===== src/rtl/dec_stage.sv =====
// Instruction decode stage: splits IR fields and registers the control word.
// Define DEC_SCOREBOARD_EN to build the RAW/WAW register scoreboard.
module dec_stage #(
  parameter int IR_W = 32,
  parameter int OP_W = 7,
  parameter int RA_W = 5,
  localparam int IMM_W = IR_W - OP_W - 3 * RA_W
) (
  input  logic             clk,
  input  logic             rst,
  input  logic             in_valid,
  output logic             in_ready,
  input  logic [IR_W-1:0]  in_ir,
  output logic             out_valid,
  input  logic             out_ready,
  output logic [RA_W-1:0]  out_da,
  output logic [RA_W-1:0]  out_aa,
  output logic [RA_W-1:0]  out_ba,
  output logic [IMM_W-1:0] out_imm,
  output logic             out_rw,
  output logic [1:0]       out_md,
  output logic [1:0]       out_bs,
  output logic             out_ps,
  output logic             out_mw,
  output logic [4:0]       out_fs,
  output logic             out_ma,
  output logic             out_mb,
  output logic             out_cs,
  output logic             out_ill,
  input  logic             wb_valid,
  input  logic [RA_W-1:0]  wb_addr
);

  localparam int NREG = 1 << RA_W;
  localparam int OPX  = (OP_W > 7) ? OP_W : 8;

  typedef struct packed {
    logic [RA_W-1:0]  da;
    logic [RA_W-1:0]  aa;
    logic [RA_W-1:0]  ba;
    logic [IMM_W-1:0] imm;
    logic             rw;
    logic [1:0]       md;
    logic [1:0]       bs;
    logic             ps;
    logic             mw;
    logic [4:0]       fs;
    logic             ma;
    logic             mb;
    logic             cs;
    logic             ill;
  } word_t;

  logic [OP_W-1:0]  op;
  logic [RA_W-1:0]  da, aa, ba;
  logic [IMM_W-1:0] imm;
  logic [OPX-1:0]   op_x;
  logic [6:0]       op7;
  logic             hi_ok;

  assign op    = in_ir[IR_W-1 -: OP_W];
  assign da    = in_ir[IR_W-OP_W-1 -: RA_W];
  assign aa    = in_ir[IR_W-OP_W-RA_W-1 -: RA_W];
  assign ba    = in_ir[IR_W-OP_W-2*RA_W-1 -: RA_W];
  assign imm   = in_ir[IMM_W-1:0];
  assign op_x  = OPX'(op);
  assign op7   = op_x[6:0];
  assign hi_ok = (op_x[OPX-1:7] == '0);

  logic       d_rw, d_ps, d_mw, d_ma, d_mb, d_cs, d_ill;
  logic [1:0] d_md, d_bs;
  logic [4:0] d_fs;
  logic       d_ra, d_rb;

  always_comb begin
    d_rw  = 1'b0;
    d_md  = 2'd0;
    d_bs  = 2'd0;
    d_ps  = 1'b0;
    d_mw  = 1'b0;
    d_fs  = 5'd0;
    d_ma  = 1'b0;
    d_mb  = 1'b0;
    d_cs  = 1'b0;
    d_ill = 1'b0;
    if (!hi_ok) begin
      d_ill = 1'b1;
    end else begin
      unique case (op7)
        7'h00: ;
        7'h02: begin d_rw = 1'b1; d_fs = 5'd2;  end
        7'h05: begin d_rw = 1'b1; d_fs = 5'd5;  end
        7'h10: begin d_rw = 1'b1; d_fs = 5'd8;  end
        7'h0A: begin d_rw = 1'b1; d_fs = 5'd10; end
        7'h0C: begin d_rw = 1'b1; d_fs = 5'd12; end
        7'h65: begin
          d_rw = 1'b1; d_md = 2'd2; d_fs = 5'd5;
        end
        7'h01: d_mw = 1'b1;
        7'h21: begin d_rw = 1'b1; d_md = 2'd1; end
        7'h40: d_rw = 1'b1;
        7'h30: begin d_rw = 1'b1; d_fs = 5'd20; end
        7'h31: begin d_rw = 1'b1; d_fs = 5'd24; end
        7'h2E: begin d_rw = 1'b1; d_fs = 5'd14; end
        7'h22: begin
          d_rw = 1'b1; d_mb = 1'b1; d_cs = 1'b1; d_fs = 5'd2;
        end
        7'h25: begin
          d_rw = 1'b1; d_mb = 1'b1; d_cs = 1'b1; d_fs = 5'd5;
        end
        7'h28: begin d_rw = 1'b1; d_mb = 1'b1; d_fs = 5'd8;  end
        7'h2A: begin d_rw = 1'b1; d_mb = 1'b1; d_fs = 5'd10; end
        7'h2C: begin d_rw = 1'b1; d_mb = 1'b1; d_fs = 5'd12; end
        7'h62: begin d_rw = 1'b1; d_mb = 1'b1; d_fs = 5'd2;  end
        7'h45: begin d_rw = 1'b1; d_mb = 1'b1; d_fs = 5'd5;  end
        7'h20: begin d_bs = 2'd1; d_mb = 1'b1; d_cs = 1'b1; end
        7'h60: begin
          d_bs = 2'd1; d_ps = 1'b1; d_mb = 1'b1; d_cs = 1'b1;
        end
        7'h61: d_bs = 2'd2;
        7'h07: begin d_bs = 2'd3; d_mb = 1'b1; d_cs = 1'b1; end
        7'h27: begin
          d_rw = 1'b1; d_bs = 2'd3; d_fs = 5'd7;
          d_ma = 1'b1; d_mb = 1'b1; d_cs = 1'b1;
        end
        default: d_ill = 1'b1;
      endcase
    end
    d_ra = !d_ill && !(op7 inside {7'h00, 7'h07, 7'h27});
    d_rb = !d_ill &&
      (op7 inside {7'h02, 7'h05, 7'h65, 7'h10, 7'h0A, 7'h0C, 7'h01});
  end

  word_t dec;
  assign dec = '{da: da, aa: aa, ba: ba, imm: imm,
                 rw: d_rw, md: d_md, bs: d_bs, ps: d_ps,
                 mw: d_mw, fs: d_fs, ma: d_ma, mb: d_mb,
                 cs: d_cs, ill: d_ill};

  logic  hazard, in_fire;
  logic  valid_q, valid_d;
  word_t word_q, word_d;

  assign in_ready = (!valid_q || out_ready) && !hazard;
  assign in_fire  = in_valid && in_ready;

`ifdef DEC_SCOREBOARD_EN
  logic [NREG-1:0] pend_q, pend_d;

  // Hazards look only at the registered bits; writebacks are not bypassed.
  assign hazard = in_valid &&
    ((d_ra && pend_q[aa]) || (d_rb && pend_q[ba]) || (d_rw && pend_q[da]));

  always_comb begin
    pend_d = pend_q;
    if (wb_valid) pend_d[wb_addr] = 1'b0;
    if (in_fire && d_rw) pend_d[da] = 1'b1;
    pend_d[0] = 1'b0;
  end

  always_ff @(posedge clk) begin
    if (rst) pend_q <= '0;
    else     pend_q <= pend_d;
  end
`else
  logic unused_wb;
  assign unused_wb = ^{wb_valid, wb_addr, d_ra, d_rb, NREG[0]};
  assign hazard    = 1'b0;
`endif

  always_comb begin
    valid_d = valid_q;
    word_d  = word_q;
    if (in_fire) begin
      valid_d = 1'b1;
      word_d  = dec;
    end else if (valid_q && out_ready) begin
      valid_d = 1'b0;
    end
  end

  always_ff @(posedge clk) begin
    if (rst) begin
      valid_q <= 1'b0;
      word_q  <= '0;
    end else begin
      valid_q <= valid_d;
      word_q  <= word_d;
    end
  end

  assign out_valid = valid_q;
  assign out_da    = word_q.da;
  assign out_aa    = word_q.aa;
  assign out_ba    = word_q.ba;
  assign out_imm   = word_q.imm;
  assign out_rw    = word_q.rw;
  assign out_md    = word_q.md;
  assign out_bs    = word_q.bs;
  assign out_ps    = word_q.ps;
  assign out_mw    = word_q.mw;
  assign out_fs    = word_q.fs;
  assign out_ma    = word_q.ma;
  assign out_mb    = word_q.mb;
  assign out_cs    = word_q.cs;
  assign out_ill   = word_q.ill;

endmodule

===== config.mk =====
export PLATFORM = ihp-sg13g2
export DESIGN_NAME = dec_stage
export DESIGN_NICKNAME = d
export VERILOG_FILES = /design/src/rtl/dec_stage.sv
export SDC_FILE = /design/constraint.sdc
export NUM_CORES = 1
export LEC_CHECK = 0
export ABC_AREA = 1
export BUFFER_PORTS_ARGS = -buffer_cell sg13g2_buf_4
export CAP_MARGIN = 20
export CORE_MARGIN = 20
export CORE_UTILIZATION = 55
export CTS_BUF_LIST = sg13g2_buf_16
export DETAILED_ROUTE_END_ITERATION = 10
export PLACE_DENSITY = 0.87
export SLEW_MARGIN = 10
export SYNTH_ARGS = -nofsm -noshare
export SYNTH_HDL_FRONTEND = slang
export SYNTH_SLANG_ARGS = --single-unit

===== constraint.sdc =====
create_clock -name clk -period 1.7 [get_ports clk]
set_input_delay 0.34 -clock clk [delete_from_list [all_inputs] [get_ports clk]]
set_output_delay 0.34 -clock clk [all_outputs]
set_load 0.005 [all_outputs]

===== ihp-sg13g2_excerpts/config.mk =====
# From ihp-sg13g2/config.mk (excerpt)
# A value set with ?= is a default, which the design's own settings replace.
export DONT_USE_CELLS += \
sg13g2_lgcp_1 \
sg13g2_sighold \
sg13g2_slgcp_1 \
sg13g2_dfrbp_2
export IO_PLACER_V ?= Metal2
export IO_PLACER_H ?= Metal3
export MIN_ROUTING_LAYER    ?= Metal2
export MAX_ROUTING_LAYER    ?= Metal5

===== ihp-sg13g2_excerpts/tech.lef =====
# From ihp-sg13g2/lef/sg13g2_tech.lef (excerpt)
LAYER Metal2
  TYPE ROUTING ;
  DIRECTION VERTICAL ;
  PITCH 0.48 ;
  WIDTH 0.20 ;
END Metal2
LAYER Metal3
  TYPE ROUTING ;
  DIRECTION HORIZONTAL ;
  PITCH 0.42 ;
  WIDTH 0.20 ;
END Metal3
LAYER Metal4
  TYPE ROUTING ;
  DIRECTION VERTICAL ;
  PITCH 0.48 ;
  WIDTH 0.20 ;
END Metal4
LAYER Metal5
  TYPE ROUTING ;
  DIRECTION HORIZONTAL ;
  PITCH 0.42 ;
  WIDTH 0.20 ;
END Metal5
# From ihp-sg13g2/lef/sg13g2_stdcell.lef (excerpt)
SITE CoreSite
  CLASS CORE ;
  SIZE 0.48 BY 3.78 ;
END CoreSite

===== ihp-sg13g2_excerpts/setRC.tcl =====
# From ihp-sg13g2/setRC.tcl (excerpt)
# Resistance in kohm and capacitance in pF, per um of wire. Final timing uses extracted values instead.
set_layer_rc -layer Metal2 -resistance 2.53519E-03 -capacitance 1.69121E-04
set_layer_rc -layer Metal3 -resistance 1.54329E-03 -capacitance 1.82832E-04
set_layer_rc -layer Metal4 -resistance 6.31424E-04 -capacitance 1.66454E-04
set_layer_rc -layer Metal5 -resistance 6.84051E-04 -capacitance 8.57431E-05
set_wire_rc -signal -resistance 2.07259E-03 -capacitance 1.73072E-04
set_wire_rc -clock -resistance 2.48603E-03 -capacitance 1.44812E-04

===== ihp-sg13g2_excerpts/cells.lib =====
/* Parts of the Liberty data used for synthesis and timing (excerpt, values as in the source).
   Cells: for some kinds of gate, the type with the most total area after synthesis of the first
   run. It also covers part of the worst setup path after synthesis of the first run. Some of that
   path's arcs have their delay table, in full. The other tables are samples, cut to their first
   index points. Everything else is left out. */
/* ihp-sg13g2/lib/sg13g2_stdcell_typ_1p20V_25C.lib */
library (sg13g2_stdcell_typ_1p20V_25C) {
  delay_model : table_lookup;
  capacitive_load_unit (1,pf);
  leakage_power_unit : "1pW";
  time_unit : "1ns";
  voltage_unit : "1V";
  nom_temperature : 25;
  nom_voltage : 1.2;
  operating_conditions (sg13g2_stdcell_typ_1p20V_25C) {
    process : 1;
    temperature : 25;
    voltage : 1.2;
  }
  power_lut_template (POWER_7x7ds1) {
    variable_1 : input_transition_time;
    variable_2 : total_output_net_capacitance;
  }
  lu_table_template (TIMING_DELAY_7x7ds1) {
    variable_1 : input_net_transition;
    variable_2 : total_output_net_capacitance;
  }
  power_lut_template (passive_POWER_7x1ds1) {
    variable_1 : input_transition_time;
  }
  cell (sg13g2_a21oi_1) {
    area : 9.072;
    cell_leakage_power : 114.477;
    pin (Y) {
      direction : "output";
      function : "!((A1*A2)+B1)";
    }
    pin (A1) {
      direction : "input";
      capacitance : 0.00301392;
    }
    pin (A2) {
      direction : "input";
      capacitance : 0.00304949;
    }
    pin (B1) {
      direction : "input";
      capacitance : 0.00287829;
    }
  }
  cell (sg13g2_a21oi_2) {
    area : 14.5152;
    pin (Y) {
      direction : "output";
      function : "!((A1*A2)+B1)";
      timing () {
        related_pin : "A1";
        timing_sense : negative_unate;
        timing_type : combinational;
        cell_rise (TIMING_DELAY_7x7ds1) {
          index_1 ("0.0186, 0.0966, 0.174, 0.3294, 0.6408, 1.263, 2.5074");
          index_2 ("0.001, 0.0468, 0.078, 0.1296, 0.216, 0.36, 0.6");
          values ( \
            "0.0426892, 0.17852, 0.269002, 0.418546, 0.668609, 1.08553, 1.78121", \
            "0.0672979, 0.210893, 0.301835, 0.45173, 0.702437, 1.11971, 1.81559", \
            "0.0802396, 0.238021, 0.330107, 0.480263, 0.7311, 1.14825, 1.84389", \
            "0.0951889, 0.285704, 0.384, 0.537452, 0.789222, 1.20678, 1.90207", \
            "0.110399, 0.361723, 0.476112, 0.64425, 0.905577, 1.32634, 2.02224", \
            "0.124845, 0.46811, 0.612654, 0.813549, 1.10723, 1.55231, 2.25791", \
            "0.1438, 0.608124, 0.804323, 1.06648, 1.4228, 1.93615, 2.69882" \
          );
        }
      }
    }
    pin (A1) {
      direction : "input";
      capacitance : 0.00581304;
    }
    pin (A2) {
      direction : "input";
      capacitance : 0.00608028;
    }
    pin (B1) {
      direction : "input";
      capacitance : 0.00564011;
    }
  }
  cell (sg13g2_dfrbpq_1) {
    area : 48.9888;
    cell_leakage_power : 510.516;
    pin (Q) {
      direction : "output";
      function : "IQ";
    }
    pin (CLK) {
      direction : "input";
      capacitance : 0.00276968;
      internal_power () {
        rise_power (passive_POWER_7x1ds1) {
          index_1 ("0.0186, 0.0966");
          values ( \
            "0.0110468, 0.0106605" \
          );
        }
      }
    }
    pin (D) {
      direction : "input";
      capacitance : 0.00141962;
    }
    pin (RESET_B) {
      direction : "input";
      capacitance : 0.00508666;
    }
    ff (IQ,IQN) {
      clear : "RESET_B'";
      clocked_on : "CLK";
      next_state : "D";
    }
  }
  cell (sg13g2_nor2_1) {
    area : 7.2576;
    pin (Y) {
      direction : "output";
      function : "!(A+B)";
      timing () {
        related_pin : "A";
        timing_sense : negative_unate;
        timing_type : combinational;
        cell_fall (TIMING_DELAY_7x7ds1) {
          index_1 ("0.0186, 0.0966, 0.174, 0.3294, 0.6408, 1.263, 2.5074");
          index_2 ("0.001, 0.0234, 0.039, 0.0648, 0.108, 0.18, 0.3");
          values ( \
            "0.025147, 0.0766595, 0.111257, 0.168277, 0.263659, 0.422567, 0.687349", \
            "0.0514367, 0.123247, 0.160424, 0.218452, 0.313842, 0.472716, 0.7375", \
            "0.0665129, 0.158645, 0.202051, 0.265063, 0.362905, 0.521918, 0.786488", \
            "0.0866908, 0.21205, 0.267323, 0.343777, 0.45335, 0.618683, 0.883989", \
            "0.113926, 0.290583, 0.365769, 0.466, 0.602317, 0.793894, 1.07699", \
            "0.148626, 0.400171, 0.507214, 0.64446, 0.829718, 1.07396, 1.41199", \
            "0.191444, 0.541828, 0.697173, 0.897456, 1.15292, 1.49153, 1.93182" \
          );
        }
      }
    }
    pin (A) {
      direction : "input";
      capacitance : 0.00304068;
    }
    pin (B) {
      direction : "input";
      capacitance : 0.00291906;
    }
  }
  cell (sg13g2_o21ai_1) {
    area : 9.072;
    cell_leakage_power : 126.64;
    pin (Y) {
      direction : "output";
      function : "!((A1+A2)*B1)";
      internal_power () {
        related_pin : "B1";
        rise_power (POWER_7x7ds1) {
          index_1 ("0.0186, 0.0966");
          index_2 ("0.001, 0.0234");
          values ( \
            "0.00172614, 0.00224959", \
            "0.00156982, 0.00200902" \
          );
        }
      }
    }
    pin (A1) {
      direction : "input";
      capacitance : 0.00337155;
    }
    pin (A2) {
      direction : "input";
      capacitance : 0.0033406;
    }
    pin (B1) {
      direction : "input";
      capacitance : 0.00320963;
    }
  }
}

Yosys cells after proc, flatten, opt, wreduce, memory -nomap -nowiden
Cells that the tools add are included.
{"block": "totals", "register_bits": 42, "out_inout_bits": 43, "word_cells": 68}
{"block": "op_classes", "eq_ne": 24, "muxes": 12, "n_reduce_logical": 17}
{"op": "$eq A7 B6 Y1 const B", "n": 11}
{"op": "$pmux W5 S9", "n": 1}
{"op": "$eq A7 B7 Y1 const B", "n": 6}
{"op": "$reduce_or A25 Y1", "n": 1}
{"op": "$reduce_or A19 Y1", "n": 1}
{"op": "$eq A7 B3 Y1 const B", "n": 2}
{"op": "$eq A7 B4 Y1 const B", "n": 2}
{"op": "$reduce_or A11 Y1", "n": 1}
{"op": "$reduce_or A2 Y1", "n": 5}
{"op": "$mux W1", "n": 9}
{"op": "$eq A7 B1 Y1 const B", "n": 1}
{"op": "$eq A7 B2 Y1 const B", "n": 1}
{"op": "$eq A7 B5 Y1 const B", "n": 1}
{"op": "$logic_not A7 Y1", "n": 1}
{"op": "$pmux W2 S3", "n": 1}
{"op": "$reduce_or A6 Y1", "n": 1}
{"op": "$pmux W2 S2", "n": 1}
{"op": "$reduce_or A4 Y1", "n": 1}
{"op": "$reduce_or A3 Y1", "n": 1}
{"op": "$logic_and A1 B1 Y1", "n": 2}
{"op": "$reduce_bool A2 Y1", "n": 1}
{"op": "$logic_not A1 Y1", "n": 1}
{"op": "$logic_or A1 B1 Y1", "n": 1}

Longest topological paths before layout
Gate-level depths: netlist of the first run.
{"block": "depth", "depth_word": 4, "ltp_mapped": 10}

Least setup slack after synthesis of the first run
OpenSTA, ideal clock, no wires.
{"block": "synth_timing", "path_kind": "input-to-reg", "from": "input port in_ir[29]", "to": "register word_q, in the netlist out_rw", "setup_ns": 0.122, "arrival_time_ns": 0.868, "setup_slack_ns": 0.711, "stages": 9, "path_cell_list": "nor2_2 > nand2_2 > nor3_2 > inv_2 > nand2_2 > nor2_1 > nand2_2 > nor2_2 > a21oi_2"}
{"block": "synth_between", "elab_chain_len": 3}
{"element": "from (decl)", "line_no": "13", "rtl": "input logic [IR_W-1:0] in_ir,"}
{"element": "$eq A7 B6 Y1, or another cell as far along", "line_no": "89", "rtl": "unique case (op7)"}
{"element": "$reduce_or A19 Y1 (no line) *"}
{"element": "$mux W1 *", "line_no": "89"}
{"element": "to (signal assigned)", "line_no": "188", "rtl": "word_q <= word_d;"}
{"element": "to (decl)", "line_no": "142", "rtl": "word_t word_q, word_d;"}
Mark *: on every way between the ends. The rest lies on a longest branch, timed or not.
A chain may end at the register's enable or synchronous reset.

Final worst setup path of the first run
{"block": "layout_timing", "from": "input port out_ready", "to": "register word_q, in the netlist out_da[3]"}
{"block": "layout_between", "elab_chain_len": 2}
{"element": "from (decl)", "line_no": "15", "rtl": "input logic out_ready,"}
{"element": "$logic_or A1 B1 Y1", "line_no": "144", "rtl": "assign in_ready = (!valid_q || out_ready) && !hazard;"}
{"element": "$logic_and A1 B1 Y1", "line_no": "145", "rtl": "assign in_fire = in_valid && in_ready;"}
Every way passes these cells.

The excerpt's cells in the synthesized netlist of the first run
{"cell_type": "dfrbpq_1", "n": 42, "total_area_um2": 2057.5}
{"cell_type": "o21ai_1", "n": 43, "total_area_um2": 390.1}
{"cell_type": "a21oi_1", "n": 39, "total_area_um2": 353.8}
{"cell_type": "nor2_1", "n": 26, "total_area_um2": 188.7}
{"cell_type": "a21oi_2", "n": 3, "total_area_um2": 43.5}
{"cell_type": "other types (20)", "n": 115, "total_area_um2": 943.5}
{"cell_type": "all cells", "n": 268, "total_area_um2": 3977.1}

Worst setup path after synthesis of the first run, arc by arc
OpenSTA, ideal clock, no wires.
{"block": "synth_path_start", "path_kind": "input-to-reg", "port_arrival_ns": 0.3400}
{"cell_type": "nor2_2", "arc": "A -> Y", "edges": "fall -> rise", "input_slew_ns": 0.0000, "load_cap_pF": 0.0271, "cell_delay_ns": 0.1096, "t_out_ns": 0.4496}
{"cell_type": "nand2_2", "arc": "A -> Y", "edges": "rise -> fall", "input_slew_ns": 0.1268, "load_cap_pF": 0.0164, "cell_delay_ns": 0.0973, "t_out_ns": 0.5469}
{"cell_type": "nor3_2", "arc": "C -> Y", "edges": "fall -> rise", "input_slew_ns": 0.0769, "load_cap_pF": 0.0088, "cell_delay_ns": 0.0996, "t_out_ns": 0.6464}
{"cell_type": "inv_2", "arc": "A -> Y", "edges": "rise -> fall", "input_slew_ns": 0.0988, "load_cap_pF": 0.0086, "cell_delay_ns": 0.0484, "t_out_ns": 0.6948}
{"cell_type": "nand2_2", "arc": "A -> Y", "edges": "fall -> rise", "input_slew_ns": 0.0330, "load_cap_pF": 0.0030, "cell_delay_ns": 0.0270, "t_out_ns": 0.7218}
{"cell_type": "nor2_1", "arc": "A -> Y", "edges": "rise -> fall", "input_slew_ns": 0.0292, "load_cap_pF": 0.0055, "cell_delay_ns": 0.0396, "t_out_ns": 0.7614}
{"cell_type": "nand2_2", "arc": "A -> Y", "edges": "fall -> rise", "input_slew_ns": 0.0301, "load_cap_pF": 0.0058, "cell_delay_ns": 0.0304, "t_out_ns": 0.7918}
{"cell_type": "nor2_2", "arc": "B -> Y", "edges": "rise -> fall", "input_slew_ns": 0.0282, "load_cap_pF": 0.0059, "cell_delay_ns": 0.0287, "t_out_ns": 0.8205}
{"cell_type": "a21oi_2", "arc": "A1 -> Y", "edges": "fall -> rise", "input_slew_ns": 0.0294, "load_cap_pF": 0.0014, "cell_delay_ns": 0.0473, "t_out_ns": 0.8678}
{"block": "synth_capture", "arrival_time_ns": 0.8678, "required_time_ns": 1.5784, "setup_slack_ns": 0.7105}

==> results of run 1 <==
-- metal layers --
layer   routed length (um)  up-vias  global-route usage [%]
Metal1                   -     1131                       -
Metal2                6070      982                    26.4
Metal3                3970      102                    12.6
Metal5                  22        -                       0
Metal4                 493        3                       0
-- worst paths after layout --
path	startpoint	end	slack (ns)
hold reg to reg	out_aa[3]	out_aa[3]	0.29
setup reg to reg	out_valid	out_da[3]	0.47
setup / recovery	out_ready	out_da[3]	0.42
hold / removal	out_aa[3]	out_aa[3]	0.29
-- cell type report --
type,count,share of cell area [%]
clock inverters,6,0.558
clock buffers,9,6.97
repair buffers,94,21.6
flip-flops and latches,42,35.1
tie cells,42,5.20
multi-input cells,169,26.0
inverters,44,4.49
-- state kept, by name (all words and copies together), names as in the netlist --
| register | count |
|---|---|
| out_da | 5 |
| out_mw | 1 |
| out_mb | 1 |
| out_ps | 1 |
| out_ma | 1 |
| out_valid | 1 |
| out_ill | 1 |
| out_bs | 2 |
| out_fs | 5 |
| out_rw | 1 |
| out_imm | 10 |
| out_ba | 5 |
| out_aa | 5 |
| out_cs | 1 |
| out_md | 2 |
-- cell families after synthesis --
kind of cell	share of synthesized area, %
AOI/OAI and AO/OA	20.4
buffers and inverters	9.76
DFF	51.7
other	0.182
and+or+nand+nor	17.9
-- worst min-delay path, stage by stage (launching register included) --
cell	delay, ns
dfrbpq_1	0.17
inv_1	0.03
a21oi_1	0.05
-- cells in the final DEF (no fill, tap or decap), drive strengths merged, types with 3 or more instances in the layout --
cell | synthesis | final
tiehi | 1 | 42
dfrbpq | 42 | 42
buf | 12 | 103
nand3 | 6 | 6
inv | 44 | 50
o21ai | 43 | 43
nor3 | 5 | 5
nor2 | 31 | 31
nor2b | 3 | 3
nand2 | 33 | 33
a21oi | 42 | 42
-- report_power, final --
| group | switching (mW) | internal, mW |
|---|---|---|
| logic | 0.151 | 0.146 |
| registers | 0.0276 | 1.42 |
| clock network | 0.332 | 0.779 |
==> impl_metrics.json, run 1 <==
{
  "num_vias": 2218,
  "crit_type": "input port to register",
  "cts_setup_buffers": 0,
  "critical_path_cell_count": 7,
  "post_drt_wl_per_cell_um": 26.0,
  "vdd_drop_max_v": 0.00444,
  "rsz0062_at_grt": "no",
  "die_h_um": 125,
  "layout-drive-gt1-share_pct": 29.3,
  "powerDensity_nw_per_um2": 488,
  "crit_chain": "buf_4, nand2b_1, nand2_1, buf_4, buf_1, o21ai_1, a21oi_1",
  "multi_input_area_um2": 1520,
  "cpLargestDelayFamily": "buffers and inverters",
  "totalWireLength_um": 10600,
  "path_common_cell": "buf_4",
  "num_antenna_cells": 0,
  "worstPathArrival_ns": 1.31,
  "dieArea_um2": 15600,
  "fin_ws_ns": 0.415,
  "port_buffers": 78,
  "synth_flop_cell": "dfrbpq_1",
  "grt_max_degree": 9,
  "hold_depth": 2,
  "status": "complete, no violations",
  "hold_ws_ns": 0.288,
  "slowest_delay_ns": 0.21,
  "cts-root-buf": "buf_16",
  "worstPathMaxFanout": 8,
  "postPlaceCellArea_um2": 5420,
  "htree_levels": 3,
  "post-route-period-util_pct": 75.6,
  "final_cells": 406,
  "rows": 21,
  "max_slew_margin_pct": 89.5,
  "cts.sinks": 42,
  "cp_num_buf_inv": 3,
  "hold_path.class": "register to register",
  "clk_latency_ns": 0.16,
  "ys_top_cells_by_count": "43 x o21ai_1, 42 x dfrbpq_1, 39 x a21oi_1",
  "cts_tree": "built",
  "io_pins": 85,
  "synth_area_um2": 3980,
  "drv_fanout": 0,
  "power_mw": 2.86,
  "routed_via_density": 5.46,
  "ys_ff_latch": 42,
  "min_period_ns": 1.28,
  "drv_cap": 0,
  "grt_pass1_wl_um": 15900,
  "cts_buffer_depth": 2,
  "dr.pass1.iters": 4,
  "crit_required_ns": 1.73,
  "end_kind": "register",
  "hold_viol_final": 0,
  "antenna_found_initial": 0,
  "synthCells": 268,
  "setup_viol": 0,
  "syn_to_final_growth_pct": 47.3,
  "grt_overflow": 0,
  "nets": 444,
  "max_slew.worst_pin.slew_ns": 0.263,
  "die_w_um": 125,
  "dp.cells": 391,
  "synthMostInstantiatedCell": "o21ai_1",
  "cp_slowest_cell": "nand2_1",
  "tns_ns": 0,
  "start_util_pct": 59.3,
  "utilization_pct": 87.3,
  "drc": 0,
  "core_region_area_um2": 6710,
  "fin_area_um2": 5860,
  "yosysSeqAreaShare_pct": 51.7,
  "avgSynthCellArea_um2": 14.8,
  "ff2ff_path_depth": 6,
  "ant_nets": 0,
  "regArea_um2": 2060,
  "cts_hold_buf": 0,
  "slew_violations": 0,
  "grt_pass1_vias": 2170,
  "tap_cells": 0,
  "place_congestion": 0.547,
  "place_ws_ns": 0.303,
  "numCtsBuffers": 9,
  "finalClockSkew_ns": 0.00169,
  "synth_cell_types": 25,
  "leakage_nw": 111,
  "drtIter0Drc": 172,
  "fmax_mhz": 778,
  "yosysTopAreaCell": "dfrbpq_1",
  "num-fill-cells": 225,
  "startpoint_type": "input port",
  "ctsResizeCount": 0,
  "grt_usage_pct": 9.31,
  "hpwl_um": 7580,
  "yosysTopAreaCellShare_pct": 51.7,
  "ys_warn_count": 1,
  "yosys-top-cells-area": "dfrbpq_1 52%, o21ai_1 9.8%, a21oi_1 8.9%",
  "clkTransAtPathRegs_ns": 0.02
}
No activity file was read; power rests on OpenSTA's default activity.
==> run 2: changes to the inputs <==
- CORE_UTILIZATION: 55 -> 51
- PLACE_DENSITY: 0.87 -> 0.82
- clock period: 1.7 -> 1.3 ns (I/O delays scaled with it)
==> run 2 against run 1 <==
First-iteration DRC count down 34%. Register-to-register slack worse by 0.25 ns. Final area rose by 0.77%. Flip-flop and latch count unchanged. Largest cell class unchanged. Die area is 5.3% higher.
==> impl_metrics.json, run 2 (synthesis gave the netlist of run 1 again) <==
{
  "status": "complete, no violations",
  "drtIter0Drc": 113,
  "nets": 450,
  "clkTransAtPathRegs_ns": 0.02,
  "p_sw_share_pct": 17.0,
  "grt_max_degree": 9,
  "largest_reg_flops": 10,
  "drv_fanout": 0,
  "drc": 0,
  "p_seq_share_pct": 51.0,
  "ctsResizeCount": 0,
  "grt_overflow": 0,
  "grt_usage_pct": 7.70,
  "cts_setup_buffers": 0,
  "final_cell_mix": "78 x buf_4, 43 x inv_1, 43 x o21ai_1",
  "routed_via_density": 5.28,
  "grt_pass1_vias": 2158,
  "die_w_um": 128,
  "worstPathArrival_ns": 1.10,
  "clkPwrFrac_pct": 38.7,
  "ant_nets": 0,
  "hold_ws_ns": 0.236,
  "p_switching_mw": 0.630,
  "layout_commonest_cell": "buf_4",
  "cts.sinks": 42,
  "crit_required_ns": 1.32,
  "wl_metal4_um": 250,
  "cts_buffer_depth": 2,
  "syn_to_final_growth_pct": 48.4,
  "leakage_nw": 139,
  "hpwl_um": 7030,
  "clk_latency_ns": 0.16,
  "place_congestion": 0.512,
  "num_vias": 2177,
  "dieArea_um2": 16500,
  "fmax_mhz": 922,
  "rows": 22,
  "metal2_length_um": 4760,
  "startpoint_type": "register",
  "core_region_area_um2": 7300,
  "post-route-period-util_pct": 83.4,
  "start_util_pct": 54.4,
  "tns_ns": 0,
  "rsz0062_at_grt": "no",
  "powerDensity_nw_per_um2": 627,
  "cts_hold_buf": 0,
  "end_kind": "register",
  "slew_violations": 0,
  "crit_type": "register to register",
  "tap_cells": 0,
  "min_period_ns": 1.08,
  "dr.pass1.iters": 4,
  "p_int_mw": 3.07,
  "cts_tree": "built",
  "pwr-share-comb_pct": 10.2,
  "drv_cap": 0,
  "die_h_um": 128,
  "port_buffers": 78,
  "max_slew_margin_pct": 91.0,
  "place_ws_ns": 0.138,
  "post_drt_wl_per_cell_um": 22.0,
  "max_slew.worst_pin.slew_ns": 0.226,
  "hold_path.class": "input port to register",
  "setup_viol": 0,
  "vdd_drop_max_v": 0.00440,
  "worstPathMaxFanout": 7,
  "layout-drive-gt1-share_pct": 28.6,
  "num_antenna_cells": 0,
  "finalClockSkew_ns": 0.00278,
  "grt_pass1_wl_um": 14000,
  "numCtsBuffers": 9,
  "cts-root-buf": "buf_16",
  "antenna_found_initial": 0,
  "hold_viol_final": 0,
  "fin_ws_ns": 0.215,
  "wl_metal3_um": 4070,
  "io_pins": 85,
  "totalWireLength_um": 9080,
  "power_mw": 3.70,
  "htree_levels": 3
}
run 2: per-layer routing:
metal   up-vias  part of all wire, %  track usage, %
Metal1     1152                    -               -
Metal2      957                   52            20.2
Metal3       68                   45            11.6
Metal4        0                  2.8               0
Metal5        -                    0               0
run 2: area by class of cell:
cell class / count / area, um2
clock buffers: 9 / 408
multi-input cells: 169 / 1520
fillers: 300 / 1400
flip-flops and latches: 42 / 2060
tie cells: 42 / 305
inverters: 44 / 263
clock inverters: 6 / 32.7
repair buffers: 100 / 1310
run 2: through the flow:
| step | cells | utilization [%] | instance area (um2) |
|---|---|---|---|
| 5_1_grt | 412 | 80.8 | 5900 |
| 6_report | 412 | 80.8 | 5900 |
| 3_3_place_gp | 397 | 74.8 | 5460 |
| 3_5_place_dp | 397 | 74.8 | 5460 |
| 2_1_floorplan | 309 | - | 4270 |
| 4_1_cts | 412 | 80.8 | 5900 |
run 2: worst paths after layout:
path         startpoint         to  slack [ns]  depth (start not counted)
max reg2reg   out_valid  out_da[2]        0.22                          6
min                 rst    out_ill        0.24                          2
max           out_valid  out_da[2]        0.22                          6
min reg2reg   out_aa[4]  out_aa[4]        0.29                          2
run 2: power groups by stage:
stage / Sequential (mW) / Clock (mW) / Combinational, mW
2_1_floorplan: 1.90 / 0 / 0.151
3_3_place_gp: 1.90 / 0 / 0.365
3_5_place_dp: 1.90 / 0 / 0.372
4_1_cts: 1.89 / 1.45 / 0.381
5_1_grt: 1.89 / 1.51 / 0.417
6_report: 1.89 / 1.43 / 0.379
run 2: critical path: stages, from the launching register on:
cell and delay [ns]:
dfrbpq_1 0.18, nand2b_1 0.11, nand2_1 0.09, buf_1 0.15, buf_1 0.18, o21ai_1 0.11, a21oi_1 0.12
